## config.mk

```make
export PLATFORM = ihp-sg13g2
export DESIGN_NAME = entry_gate_ctrl
export DESIGN_NICKNAME = d
export VERILOG_FILES = /design/src/rtl/park_pkg.sv /design/src/rtl/level_debounce.sv /design/src/rtl/entry_gate_ctrl.sv
export SDC_FILE = /design/constraint.sdc
export NUM_CORES = 1
export LEC_CHECK = 0
export ABC_CLOCK_PERIOD_IN_PS = 5100
export BUFFER_PORTS_ARGS = -buffer_cell sg13g2_buf_2
export CORE_UTILIZATION = 45
export DETAILED_ROUTE_END_ITERATION = 10
export PLACE_DENSITY = 0.66
export SYNTH_ARGS = -nofsm -noshare
export SYNTH_HDL_FRONTEND = slang
export SYNTH_HIERARCHICAL = 1
export SYNTH_SLANG_ARGS = --single-unit
```

## constraint.sdc

```tcl
create_clock -name clk -period 5.1 [get_ports clk]
set_clock_uncertainty 0.15 [all_clocks]
set_input_delay 0.765 -clock clk [delete_from_list [all_inputs] [get_ports clk]]
set_output_delay 0.765 -clock clk [all_outputs]
set_load 0.02 [all_outputs]
```

## src/rtl/park_pkg.sv

```systemverilog
// park_pkg -- shared definitions for the parking entry gate slice.
//   gate_state_e      : entry gate FSM state encoding (IDLE / DEBOUNCE / OPEN)
//   DEF_CAPACITY      : default number of parking slots
//   DEF_DEBOUNCE_CYC  : default consecutive motion cycles needed to accept a car
//   DEF_OPEN_CYC      : default minimum open time of the barrier in cycles
package park_pkg;

   typedef enum logic [1:0] {
      IDLE     = 2'd0,
      DEBOUNCE = 2'd1,
      OPEN     = 2'd2
   } gate_state_e;

   localparam int unsigned DEF_CAPACITY     = 16;
   localparam int unsigned DEF_DEBOUNCE_CYC = 4;
   localparam int unsigned DEF_OPEN_CYC     = 50;

endpackage

```

## src/rtl/level_debounce.sv

```systemverilog
// level_debounce -- counts consecutive high cycles of a level input.
//   clk        : clock, rising edge
//   rst        : asynchronous active-high reset
//   level_in   : level being qualified
//   clear      : forces the count back to zero
//   stable_hit : high on the HIT_CYC-th consecutive high cycle of level_in
module level_debounce
   import park_pkg::*;
#(
   parameter int unsigned HIT_CYC = DEF_DEBOUNCE_CYC
) (
   input  logic clk,
   input  logic rst,
   input  logic level_in,
   input  logic clear,
   output logic stable_hit
);

   localparam int unsigned CW = $clog2(HIT_CYC + 1);

   logic [CW-1:0] cnt_q;
   logic [CW-1:0] cnt_d;

   always_comb begin
      cnt_d = cnt_q;
      if (clear || !level_in) begin
         cnt_d = '0;
      end else if (cnt_q != CW'(HIT_CYC)) begin
         cnt_d = cnt_q + 1'b1;
      end
   end

   // cnt_q holds the number of earlier high cycles, so the current high
   // cycle is the HIT_CYC-th one when cnt_q == HIT_CYC-1
   assign stable_hit = level_in && !clear && (cnt_q == CW'(HIT_CYC - 1));

   always_ff @(posedge clk or posedge rst) begin
      if (rst) begin
         cnt_q <= '0;
      end else begin
         cnt_q <= cnt_d;
      end
   end

endmodule

```

## src/rtl/entry_gate_ctrl.sv

```systemverilog
// entry_gate_ctrl -- parking lot entry barrier controller with occupancy count.
//   clk          : clock, rising edge
//   rst          : asynchronous active-high reset
//   motion_in    : registered car-present level from the entry sensor
//   exit_pulse   : one-cycle pulse per car leaving the lot
//   gate_open    : barrier open command (high exactly while in OPEN)
//   car_admitted : one-cycle pulse in the first OPEN cycle of each admission
//   full         : occupancy == CAPACITY
//   occupancy    : cars currently parked
//   stuck_alarm  : gate held open for 4*OPEN_CYC cycles
// Optional feature macro: GATE_STUCK_ALARM_EN (stuck-open alarm counter).
module entry_gate_ctrl
   import park_pkg::*;
#(
   parameter int unsigned CAPACITY     = DEF_CAPACITY,
   parameter int unsigned DEBOUNCE_CYC = DEF_DEBOUNCE_CYC,
   parameter int unsigned OPEN_CYC     = DEF_OPEN_CYC
) (
   input  logic                            clk,
   input  logic                            rst,
   input  logic                            motion_in,
   input  logic                            exit_pulse,
   output logic                            gate_open,
   output logic                            car_admitted,
   output logic                            full,
   output logic [$clog2(CAPACITY+1)-1:0]   occupancy,
   output logic                            stuck_alarm
);

   localparam int unsigned OW = $clog2(CAPACITY + 1);
   localparam int unsigned TW = $clog2(OPEN_CYC + 1);

   gate_state_e   state_q, state_d;
   logic [TW-1:0] timer_q, timer_d;
   logic [OW-1:0] occ_q,   occ_d;
   logic          gate_q,  gate_d;
   logic          admit_q, admit_d;
   logic          admit;
   logic          stable_hit;
   logic          deb_clear;

   assign full         = (occ_q == OW'(CAPACITY));
   assign occupancy    = occ_q;
   assign gate_open    = gate_q;
   assign car_admitted = admit_q;

   // motion while full never starts a debounce run
   assign deb_clear = (state_q == OPEN) || full;

   level_debounce #(
      .HIT_CYC (DEBOUNCE_CYC)
   ) u_debounce (
      .clk        (clk),
      .rst        (rst),
      .level_in   (motion_in),
      .clear      (deb_clear),
      .stable_hit (stable_hit)
   );

   always_comb begin
      state_d = state_q;
      timer_d = timer_q;
      admit   = 1'b0;
      case (state_q)
         IDLE: begin
            if (motion_in && !full) begin
               if (stable_hit) begin
                  state_d = OPEN;
                  admit   = 1'b1;
               end else begin
                  state_d = DEBOUNCE;
               end
            end
         end
         DEBOUNCE: begin
            if (!motion_in) begin
               state_d = IDLE;
            end else if (stable_hit) begin
               state_d = OPEN;
               admit   = 1'b1;
            end
         end
         OPEN: begin
            // timer counts remaining open cycles including the current one;
            // it expires in its last cycle, then saturates at 0 while motion holds
            if ((timer_q <= TW'(1)) && !motion_in) begin
               state_d = IDLE;
            end else if (timer_q != '0) begin
               timer_d = timer_q - 1'b1;
            end
         end
         default: state_d = IDLE;
      endcase
      if (admit) begin
         timer_d = TW'(OPEN_CYC);
      end

      occ_d = occ_q;
      if (admit && !exit_pulse && (occ_q != OW'(CAPACITY))) begin
         occ_d = occ_q + 1'b1;
      end else if (!admit && exit_pulse && (occ_q != '0)) begin
         occ_d = occ_q - 1'b1;
      end

      gate_d  = (state_d == OPEN);
      admit_d = admit;
   end

   always_ff @(posedge clk or posedge rst) begin
      if (rst) begin
         state_q <= IDLE;
         timer_q <= '0;
         occ_q   <= '0;
         gate_q  <= 1'b0;
         admit_q <= 1'b0;
      end else begin
         state_q <= state_d;
         timer_q <= timer_d;
         occ_q   <= occ_d;
         gate_q  <= gate_d;
         admit_q <= admit_d;
      end
   end

`ifdef GATE_STUCK_ALARM_EN
   localparam int unsigned ALARM_CYC = 4 * OPEN_CYC;
   localparam int unsigned AW        = $clog2(ALARM_CYC + 1);

   logic [AW-1:0] alarm_cnt_q, alarm_cnt_d;
   logic          stuck_q,     stuck_d;

   // alarm_cnt holds the 1-based index of the current OPEN cycle
   always_comb begin
      alarm_cnt_d = alarm_cnt_q;
      if (admit) begin
         alarm_cnt_d = AW'(1);
      end else if (state_d != OPEN) begin
         alarm_cnt_d = '0;
      end else if (alarm_cnt_q != AW'(ALARM_CYC)) begin
         alarm_cnt_d = alarm_cnt_q + 1'b1;
      end
      stuck_d = (state_d == OPEN) && (alarm_cnt_d == AW'(ALARM_CYC));
   end

   always_ff @(posedge clk or posedge rst) begin
      if (rst) begin
         alarm_cnt_q <= '0;
         stuck_q     <= 1'b0;
      end else begin
         alarm_cnt_q <= alarm_cnt_d;
         stuck_q     <= stuck_d;
      end
   end

   assign stuck_alarm = stuck_q;
`else
   assign stuck_alarm = 1'b0;
`endif

endmodule
```

# Word level (Yosys, flattened, before mapping)
# Index checks and enable logic that the tools add are counted.
[totals]
register_bits = 18
inputBits = 4
out_inout_bits = 9
[op_classes]
n_addsub = 4
n_lt_le_gt_ge = 1
eq_ne = 8
muxes = 18
n_reduce_logical = 23
[ops]
columns = ["operator", "n"]
rows = [
  ["6-bit two-way mux", 4],
  ["2-bit two-way mux", 5],
  ["5-bit two-way mux", 2],
  ["1-bit logical AND", 8],
  ["2-bit nonzero test", 4],
  ["6-bit by 1-bit <= comparator with 1-bit output (second input constant)", 1],
  ["3-bit two-way mux", 2],
  ["2-bit case mux with 3 select lines", 1],
  ["6-bit nonzero test", 1],
  ["6-bit by 1-bit subtractor with 6-bit output (second input constant)", 1],
  ["5-bit by 1-bit adder with 5-bit output (second input constant)", 1],
  ["5-bit == test (second input constant)", 1],
  ["1-bit logical NOT", 5],
  ["5-bit inequality test (second input constant)", 1],
  ["5-bit nonzero test", 1],
  ["5-bit by 1-bit subtractor with 5-bit output (second input constant)", 1],
  ["2-bit == test (second input constant)", 2],
  ["3-bit by 1-bit adder with 3-bit output (second input constant)", 1],
  ["3-bit by 2-bit == test with 1-bit output (second input constant)", 1],
  ["1-bit two-way mux", 3],
  ["3-bit inequality test (second input constant)", 1],
  ["3-bit AND reduction", 1],
  ["2-bit by 1-bit == test with 1-bit output (second input constant)", 1],
  ["2-bit logical NOT", 1],
  ["other kinds (3)", 4],
]

# Depth between registers and ports, before layout
# Gate-level depths: netlist (run 1).
[depth]
ltp_word = 13
depth_mapped = 11
ltp_nobuf = 9

# Modules after synthesis
# The synthesis (run 1) kept the hierarchy.
[by_module_without_submodules]
columns = ["module", "n_inst", "cells_per_inst", "area_each_um2", "seq_area_each_um2"]
rows = [
  ["entry_gate_ctrl", 1, 100, 1491.4, 685.8],
  ["level_debounce", 1, 13, 248.6, 147.0],
]

# Least setup slack after synthesis (run 1)
# Ideal clock, no wire load.
[synth_timing]
path_type = "in2reg"
from = "input motion_in"
to = "register occ_q[2] (netlist: occupancy[2])"
setup_time_ps = 124
arrival_time_ps = 1613
path_slack_ps = 3213
cell_stages = 8
cell_sequence = "nand2b_2 nor3_1 nand3b_1 buf_2 a21o_1 buf_4 and3_1 or4_1"
[synth_between]
elab_chain_cells = 9
elab_cells_between_ends = 14
[synth_lines]
columns = ["item", "line_no", "text"]
rows = [
  ["start, declared", "entry_gate_ctrl.sv:21", "input logic motion_in,"],
  ["1-bit logical AND (*) (2 in series)", "level_debounce.sv:35", "assign stable_hit = level_in && !clear && (cnt_q == CW'(HIT_CYC - 1));"],
  ["named net stable_hit", "entry_gate_ctrl.sv:39", "logic stable_hit;"],
  ["1-bit two-way mux (*)", "entry_gate_ctrl.sv:67, entry_gate_ctrl.sv:78", ""],
  ["1-bit two-way mux, on equally long branches", "entry_gate_ctrl.sv:76, entry_gate_ctrl.sv:66", ""],
  ["1-bit case mux with 2 select lines (*)", "entry_gate_ctrl.sv:64", "case (state_q)"],
  ["1-bit logical NOT", "entry_gate_ctrl.sv:101", "end else if (!admit && exit_pulse && (occ_q != '0)) begin"],
  ["1-bit logical AND (2 in series)", "entry_gate_ctrl.sv:101", ""],
  ["2-bit nonzero test (no source line)", "--", ""],
  ["end signal, assigned", "entry_gate_ctrl.sv:113", "occ_q <= '0;"],
  ["end signal, assigned", "entry_gate_ctrl.sv:119", "occ_q <= occ_d;"],
  ["end, declared", "entry_gate_ctrl.sv:35", "logic [OW-1:0] occ_q, occ_d;"],
]
# Mark *: on every way through the listed nets, which the timed path passes. The rest lies on a longest branch.
# A chain may end at the register's enable or synchronous reset.

# Worst setup path after layout (run 1)
[layout_timing]
from = "input motion_in"
to = "register occ_q[4] (netlist: occupancy[4])"
# Same word-level chain as after synthesis.

==> results of run 1 <==
-- stage by stage --
stage / instance area (sq um) / util [%] / instances / setup WS [ns] / hold WS (ns)
floorplan: 1740 / - / 113 / 3.21 / 0.122
CTS: 1900 / 50.7 / 133 / 3.19 / 0.153
detailed placement: 1840 / 49.1 / 125 / 2.98 / 0.136
global route: 1900 / 50.7 / 133 / 3.06 / 0.177
global placement: 1840 / 49.1 / 125 / 3.06 / 0.139
finish: 1900 / 50.7 / 133 / 3.17 / 0.152
-- per-layer routing --
metal	track usage (%)	up-vias	part of all wire, %
Metal3	6.79	22	44
Metal1	-	435	-
Metal4	0	0	3.6
Metal2	11.6	344	53
Metal5	0	-	0
-- flip-flops by register name, summed over array words and instances, names as in the netlist --
| signal | count |
|---|---|
| car_admitted | 1 |
| gate_open | 1 |
| occupancy | 5 |
| state_q | 1 |
| timer_q | 6 |
| u_debounce/cnt_q | 3 |
-- final timing paths --
kind	startpoint	endpoint	slack, ns	cells past startpoint
worst min register to register	u_debounce/cnt_q[0]	u_debounce/cnt_q[0]	0.15	1
worst max register to register	occupancy[2]	occupancy[4]	3.21	10
max in group asynchronous	rst	car_admitted	3.65	4
worst min-delay path	u_debounce/cnt_q[0]	u_debounce/cnt_q[0]	0.15	1
min in group asynchronous	rst	u_debounce/cnt_q[1]	0.69	2
worst max-delay path	motion_in	occupancy[4]	3.17	8
-- power groups by stage --
| stage | logic (W) | registers (W) | clock network, W |
|---|---|---|---|
| 2_1_floorplan | 0.0000677 | 0.000286 | 0 |
| 3_3_place_gp | 0.000112 | 0.000278 | 0 |
| 3_5_place_dp | 0.000113 | 0.000279 | 0 |
| 4_1_cts | 0.000113 | 0.000276 | 0.0000524 |
| 5_1_grt | 0.000127 | 0.000282 | 0.0000582 |
| 6_report | 0.000112 | 0.000275 | 0.0000503 |
-- area by class of cell --
cell class | instances | area [sq um]
fill | 229 | 1850
sequential | 17 | 833
clock inverter | 3 | 16.3
tie | 1 | 7.26
multi-input combinational | 76 | 780
clock buffer | 5 | 45.4
inverter | 15 | 81.6
timing repair buffer | 16 | 136
-- layout by cell type, fill, tap and decap left out, drive strengths merged, types with 4 or more instances in the layout --
cell	Yosys	routed
inv	15	18
dfrbpq	17	17
nand2	8	8
nor2	9	9
nand2b	4	4
nor3	4	4
o21ai	7	7
buf	4	21
nand3	6	6
a21oi	10	10
-- kinds of logic (layout without fill, tap and decap cells) --
group / after synthesis / count (layout)
other: 1 / 1
XOR/XNOR: 3 / 3
AND/OR/NAND/NOR: 50 / 50
buffers and inverters: 19 / 39
flip-flops: 17 / 17
AO/OA/AOI/OAI: 22 / 22
multiplexers: 1 / 1
-- critical path, stage by stage --
cell	delay (ns)
buf_2	0.07
nand2b_2	0.07
nor3_1	0.16
nand3b_1	0.25
buf_1	0.17
or4_1	0.22
nand2b_1	0.09
o21ai_1	0.04
==> flow_summary.json, run 1 <==
{
  "cts_setup_buffers": 0,
  "startpoint_type": "primary input",
  "ioPinCount": 13,
  "dieArea_sq_mm": 0.00944,
  "ant_nets": 0,
  "wl_metal3_um": 1180,
  "setup_tns_ns": 0,
  "syn_inst": 113,
  "drt-initial-drc-count": 44,
  "finalHoldViolCount": 0,
  "end_kind": "register",
  "drv_fanout": 0,
  "vias_per_cell": 6.02,
  "gp_congestion": 0.471,
  "slew_headroom_pct": 90.0,
  "wl_metal2_um": 1420,
  "power_density_mw_per_mm2": 230,
  "seqPwrFrac_pct": 63.0,
  "wl_metal4_um": 97,
  "period_needed_ns": 1.93,
  "synth_mux_area_share_pct": 1.04,
  "synth_area_per_cell_sq_um": 15.4,
  "dr_total_vias": 801,
  "synthTopCellsByArea": "dfrbpq_1, a21oi_1, inv_1",
  "layout.nets": 136,
  "clkPwrFrac_pct": 11.5,
  "drt-total-wl_um": 2710,
  "slew_viol_final": 0,
  "place.port_buffers": 11,
  "status": "finished, final reports clean",
  "p_switching_w": 0.000122,
  "dr.pass1.iters": 4,
  "required_ns": 5.00,
  "synth-main-ff-cell": "dfrbpq_1",
  "synth.top_cell.area_share_pct": 47.9,
  "grt_max_degree": 9,
  "synth_comb_area_leader": "simple AND/OR/NAND/NOR gates",
  "drive_gt1_share_pct": 15.8,
  "worstSkewPairLatency_ns": 0.18,
  "critical_path_class": "primary input to register",
  "synthSimpleGateAreaFrac_pct": 28.7,
  "synth-seq-cells": 17,
  "tritoncts": "built",
  "pwr-share-comb_pct": 25.5,
  "synth_top_area_cell": "dfrbpq_1",
  "rows": 16,
  "cts_buffers": 5,
  "synth_most_common_cell": "dfrbpq_1",
  "setup_violations": 0,
  "hpwl_um": 2120,
  "power_w": 0.000438,
  "max_freq_mhz": 518,
  "die_h_um": 97.2,
  "grt_pass1_vias": 814,
  "gr-total-overflow": 0,
  "grt_pass1_wl_um": 4520,
  "h-tree-depth": 2,
  "synth_xor_xnor_area_share_pct": 2.50,
  "cp.arrival_ns": 1.83,
  "rsz0062_at_grt": "no",
  "avgRoutedWirePerCell_um": 20.3,
  "max-vdd-ir-drop_mv": 1.29,
  "initial_core_util_pct": 46.5,
  "core_area_sq_mm": 0.00374,
  "max-clock-path-buffers": 2,
  "switching_share_pct": 28.0,
  "maxCapViolCount": 0,
  "power.leakage_nw": 121,
  "hold_buffers": 0,
  "synth.yosys.warnings": 4,
  "yosys-top-cells-count": "dfrbpq_1, inv_1, a21oi_1",
  "netlist_area_sq_mm": 0.00174,
  "route.detailed.drc": 0,
  "post_cts_resized": 0,
  "ys_seq_area_share_pct": 47.9,
  "root_buffer": "buf_2",
  "grt_use_total_pct": 4.45,
  "tightest_slew_ns": 0.252,
  "synth_compound_area_share_pct": 12.6,
  "min-delay-path-class": "register to register",
  "clk_pin_slew_ns": 0.05,
  "n_antenna_cell": 0,
  "cts_sinks": 17,
  "area_delta_synth_final_pct": 9.18,
  "cp_max_fo": 6,
  "synth.net_count": 117,
  "ys_types": 33,
  "antenna_found_initial": 0,
  "p_int_w": 0.000315,
  "tapCellCount": 0,
  "period_share_pct": 37.9,
  "die-width_um": 97.2
}
Note: power is estimated with default switching activity, not from simulation.
==> run 2: changes to the inputs <==
- ABC_CLOCK_PERIOD_IN_PS: 5100 -> 2000
- clock period: 5.1 -> 2 ns (I/O delays scaled with it)
==> flow_summary.json, run 2 (same netlist as run 1, synthesis figures left out) <==
{
  "hold_buffers": 0,
  "wl_metal4_um": 73,
  "dr_total_vias": 804,
  "cts_buffers": 5,
  "worstSkewPairLatency_ns": 0.19,
  "final_common_cell": "inv_1",
  "setup_tns_ns": 0,
  "regMostFlops": "timer_q",
  "rr_worst_depth": 10,
  "fill_cells": 217,
  "rows": 16,
  "drv_fanout": 0,
  "end_kind": "register",
  "cts_sinks": 17,
  "tightest_slew_ns": 0.266,
  "period_share_pct": 88.2,
  "cts_setup_buffers": 0,
  "max_freq_mhz": 567,
  "ant_nets": 0,
  "largest_reg_flops": 6,
  "period_needed_ns": 1.76,
  "crit_end": "occupancy[2]",
  "path_cells": "nor3_2 > nand3_1 > nand2_1 > nand2b_2 > nor3_1 > nand3b_1 > buf_1 > nor2_1 > a221oi_1 > or4_1",
  "clk_pin_slew_ns": 0.06,
  "power_w": 0.00112,
  "layout.nets": 137,
  "drive_gt1_share_pct": 15.7,
  "die_h_um": 97.2,
  "r2r-end": "occupancy[2]",
  "max-clock-path-buffers": 2,
  "startpoint": "occupancy[2]",
  "power.leakage_nw": 122,
  "n_antenna_cell": 0,
  "min-delay-path-class": "primary input to register",
  "cp.arrival_ns": 1.68,
  "hpwl_um": 2190,
  "mostFrequentLayoutCells": "inv_1, dfrbpq_1, buf_2",
  "maxCapViolCount": 0,
  "status": "finished, final reports clean",
  "place.port_buffers": 11,
  "hold_slack_ns": 0.152,
  "root_buffer": "buf_2",
  "area_delta_synth_final_pct": 9.59,
  "critical_path_class": "register to register",
  "gp_congestion": 0.459,
  "cpPeakStageDelay_ns": 0.28,
  "slew_viol_final": 0,
  "wl_metal2_um": 1550,
  "post_cts_resized": 0,
  "max-vdd-ir-drop_mv": 2.19,
  "grt_max_degree": 9,
  "antenna_found_initial": 0,
  "drt-initial-drc-count": 58,
  "placed_area_sq_mm": 0.00185,
  "finalHoldViolCount": 0,
  "tapCellCount": 0,
  "rsz0062_at_grt": "no",
  "die-width_um": 97.2,
  "finish.instance_area_sq_mm": 0.00191,
  "slew_headroom_pct": 89.4,
  "grt_use_total_pct": 4.64,
  "slowest_stage": "dfrbpq_1",
  "route.detailed.drc": 0,
  "grt_pass1_wl_um": 4600,
  "setup_violations": 0,
  "power_density_mw_per_mm2": 588,
  "startpoint_type": "register",
  "ioPinCount": 13,
  "post-place-cells": 126,
  "required_ns": 1.92,
  "drt-total-wl_um": 2830,
  "vias_per_cell": 6.00,
  "r2r_slack_ns": 0.24,
  "avgRoutedWirePerCell_um": 21.1,
  "multi_input_area_sq_um": 780,
  "dieArea_sq_mm": 0.00944,
  "seq_area_sq_um": 833,
  "r2r-start": "occupancy[2]",
  "core_area_sq_mm": 0.00374,
  "grt_pass1_vias": 783,
  "h-tree-depth": 2,
  "cp_max_fo": 8,
  "tritoncts": "built",
  "dr.pass1.iters": 4,
  "fin_cells": 134,
  "initial_core_util_pct": 46.5,
  "gr-total-overflow": 0,
  "wl_metal3_um": 1210
}
## run 2: how the worst min path moves through the flow
| stage | start | to | slack, ns | depth (start not counted) |
|---|---|---|---|---|
| final | motion_in | u_debounce/cnt_q[1] | 0.15 | 3 |
| after global routing | motion_in | u_debounce/cnt_q[1] | 0.14 | 3 |
| after CTS | motion_in | u_debounce/cnt_q[1] | 0.14 | 3 |
| after detailed placement | u_debounce/cnt_q[0] | u_debounce/cnt_q[0] | 0.15 | 1 |
| after global placement | u_debounce/cnt_q[0] | u_debounce/cnt_q[0] | 0.14 | 1 |
| after floorplan | u_debounce/cnt_q[0] | u_debounce/cnt_q[0] | 0.12 | 1 |
## run 2: where the power goes
| part | total, W | internal, W | switching, W |
|---|---|---|---|
| clock network | 0.000132 | 0.0000542 | 0.0000779 |
| logic | 0.000285 | 0.000124 | 0.000162 |
| registers | 0.000703 | 0.000625 | 0.0000779 |
## run 2: through the flow
step / util, % / setup WS, ns
global placement: 49.3 / 0.333
finish: 50.9 / 0.236
CTS: 50.9 / 0.248
detailed placement: 49.3 / 0.259
global route: 50.9 / 0.0844
floorplan: - / 0.301
## run 2: critical path, delay by kind of cell (launching register included)
| kind | cells | cell delay, ns |
|---|---|---|
| buf+inv | 1 | 0.15 |
| compound gates | 1 | 0.10 |
| flops | 1 | 0.28 |
| simple gates | 8 | 0.98 |
## run 2: per-layer routing
layer | vias to the layer above | GRT usage, % | part of all wire, %
Metal1 | 436 | - | -
Metal4 | 0 | 0 | 2.6
Metal5 | - | 0 | 0
Metal2 | 351 | 12.6 | 55
Metal3 | 17 | 6.76 | 43
## run 2: area by class of cell
cell class	count	area share, %
flip-flops and latches	17	43.7
multi-input cells	76	40.9
repair buffers	17	7.52
inverters	15	4.28
clock buffers	5	2.38
clock inverters	3	0.856
tie cells	1	0.381
==> run 3: changes to the inputs <==
- CORE_AREA: not set -> 18 18 81 84
- CORE_UTILIZATION: 45 -> not set
- DIE_AREA: not set -> 0 0 99 102
- PLACE_DENSITY: 0.66 -> not set
- SKIP_LAST_GASP: not set -> 1
- SYNTH_HIERARCHICAL: 1 -> not set
==> flow_summary.json, run 3 <==
{
  "status": "finished, final reports clean",
  "power.leakage_nw": 144,
  "dieArea_sq_mm": 0.0101,
  "dr.pass1.iters": 6,
  "tapCellCount": 0,
  "synth_most_common_cell": "dfrbpq_1",
  "synthTopCellsByArea": "dfrbpq_1, nand2_1, nor2_1",
  "setup_violations": 0,
  "max-vdd-ir-drop_mv": 3.88,
  "hold_buffers": 0,
  "finish.instance_area_sq_mm": 0.00180,
  "hpwl_um": 2020,
  "gr-total-overflow": 0,
  "worstSkewPairLatency_ns": 0.19,
  "power_w": 0.00102,
  "vias_per_cell": 6.17,
  "use_metal3_pct": 7.40,
  "cp_max_fo": 7,
  "synth.yosys.warnings": 1,
  "regMostFlops": "timer_q",
  "path_cells": "nor4_2 > nand2_1 > inv_2 > buf_2",
  "clk_pin_slew_ns": 0.06,
  "avgRoutedWirePerCell_um": 21.2,
  "grt_pass1_wl_um": 4540,
  "drt-total-wl_um": 2580,
  "placed_area_sq_mm": 0.00174,
  "tritoncts": "built",
  "final_common_cell": "dfrbpq_1",
  "tightest_slew_ns": 0.271,
  "startpoint_type": "register",
  "grtUsagemetal2_pct": 9.21,
  "grt_use_total_pct": 4.12,
  "die_h_um": 102,
  "max-clock-path-buffers": 2,
  "preCtsSetupSlack_ns": 0.664,
  "synth_area_per_cell_sq_um": 16.3,
  "critical_path_class": "register to primary output",
  "cp_top_family": "simple AND/OR/NAND/NOR gates",
  "grt_pass1_vias": 802,
  "cts_buffers": 5,
  "netlist_area_sq_mm": 0.00161,
  "mostFrequentLayoutCells": "dfrbpq_1, buf_2, nand2_1",
  "ant_nets": 0,
  "synth-seq-cells": 17,
  "slew_viol_final": 0,
  "min-delay-path-class": "register to register",
  "slowest_stage": "dfrbpq_1",
  "root_buffer": "buf_2",
  "ys_types": 30,
  "cpPeakStageDelay_ns": 0.25,
  "place.port_buffers": 11,
  "layout.nets": 125,
  "cts_sinks": 17,
  "maxCapViolCount": 0,
  "drive_gt1_share_pct": 17.2,
  "post_cts_resized": 0,
  "grt_max_degree": 9,
  "power_density_mw_per_mm2": 564,
  "drv_fanout": 0,
  "synth-main-ff-cell": "dfrbpq_1",
  "syn_inst": 99,
  "period_share_pct": 73.4,
  "largest_reg_flops": 6,
  "yosys-top-cells-count": "dfrbpq_1, nand2_1, nor2_1",
  "rsz0062_at_grt": "no",
  "synth.top_cell.area_share_pct": 51.6,
  "die-width_um": 99,
  "fill_cells": 253,
  "required_ns": 1.55,
  "dr_total_vias": 753,
  "end_kind": "primary output",
  "cts_setup_buffers": 0,
  "setup_tns_ns": 0,
  "n_antenna_cell": 0,
  "antenna_found_initial": 0,
  "route.detailed.drc": 0,
  "rows": 17,
  "drt-initial-drc-count": 81,
  "gp_congestion": 0.485,
  "synth_top_area_cell": "dfrbpq_1",
  "area_delta_synth_final_pct": 11.7,
  "busiest_layer": "Metal2",
  "initial_core_util_pct": 40.2,
  "layout_setup_ws_ns": 0.532,
  "period_needed_ns": 1.47,
  "synth.net_count": 103,
  "gr-usage-metal4_pct": 0,
  "core_area_sq_mm": 0.00401,
  "finalHoldViolCount": 0,
  "h-tree-depth": 2,
  "ys_seq_area_share_pct": 51.6,
  "cp.arrival_ns": 1.02,
  "max_freq_mhz": 681,
  "slew_headroom_pct": 89.2,
  "path_buf_inv": 2,
  "ioPinCount": 13
}
-- run 3: stage by stage --
step                hold WS, ns  std cells  util [%]
floorplan                 0.125         99         -
global placement          0.141        114      43.4
detailed placement        0.146        114      43.4
CTS                       0.163        122      44.9
global route              0.172        122      44.9
finish                    0.156        122      44.9
-- run 3: kinds of logic after synthesis --
logic type	share of synthesized area, %
simple gates	29.8
flops	51.6
compound gates	9.56
buf+inv	3.82
xor+xnor	3.60
mux	1.12
other cells	0.450
-- run 3: layout make-up --
class / instances / area [sq um] / share of cell area (%)
repair buffers: 17 / 143 / 7.96
tie cells: 1 / 7.26 / 0.403
flip-flops and latches: 17 / 833 / 46.2
inverters: 7 / 45.4 / 2.52
clock buffers: 5 / 45.4 / 2.52
clock inverters: 3 / 16.3 / 0.906
multi-input cells: 72 / 711 / 39.5
-- run 3: worst paths after layout --
check | startpoint | endpoint | slack, ns | depth (start not counted)
max | occupancy[2] | full | 0.53 | 4
min | u_debounce.cnt_q[0] | u_debounce.cnt_q[0] | 0.16 | 1
max reg2reg | occupancy[2] | occupancy[3] | 0.68 | 6
min reg2reg | u_debounce.cnt_q[0] | u_debounce.cnt_q[0] | 0.16 | 1
max in group asynchronous | rst | timer_q[5] | 1.04 | 4
min in group asynchronous | rst | occupancy[3] | 0.23 | 2
-- run 3: routing by layer --
metal	share of wire, %	wire length, um
Metal4	2.1	54
Metal5	0	0
Metal2	47	1200
Metal3	51	1330
-- run 3: report_power, final --
group	total, W	internal, W	switching, W
Sequential	0.000645	0.000585	0.0000606
Clock	0.000130	0.0000541	0.0000759
Combinational	0.000240	0.000109	0.000132
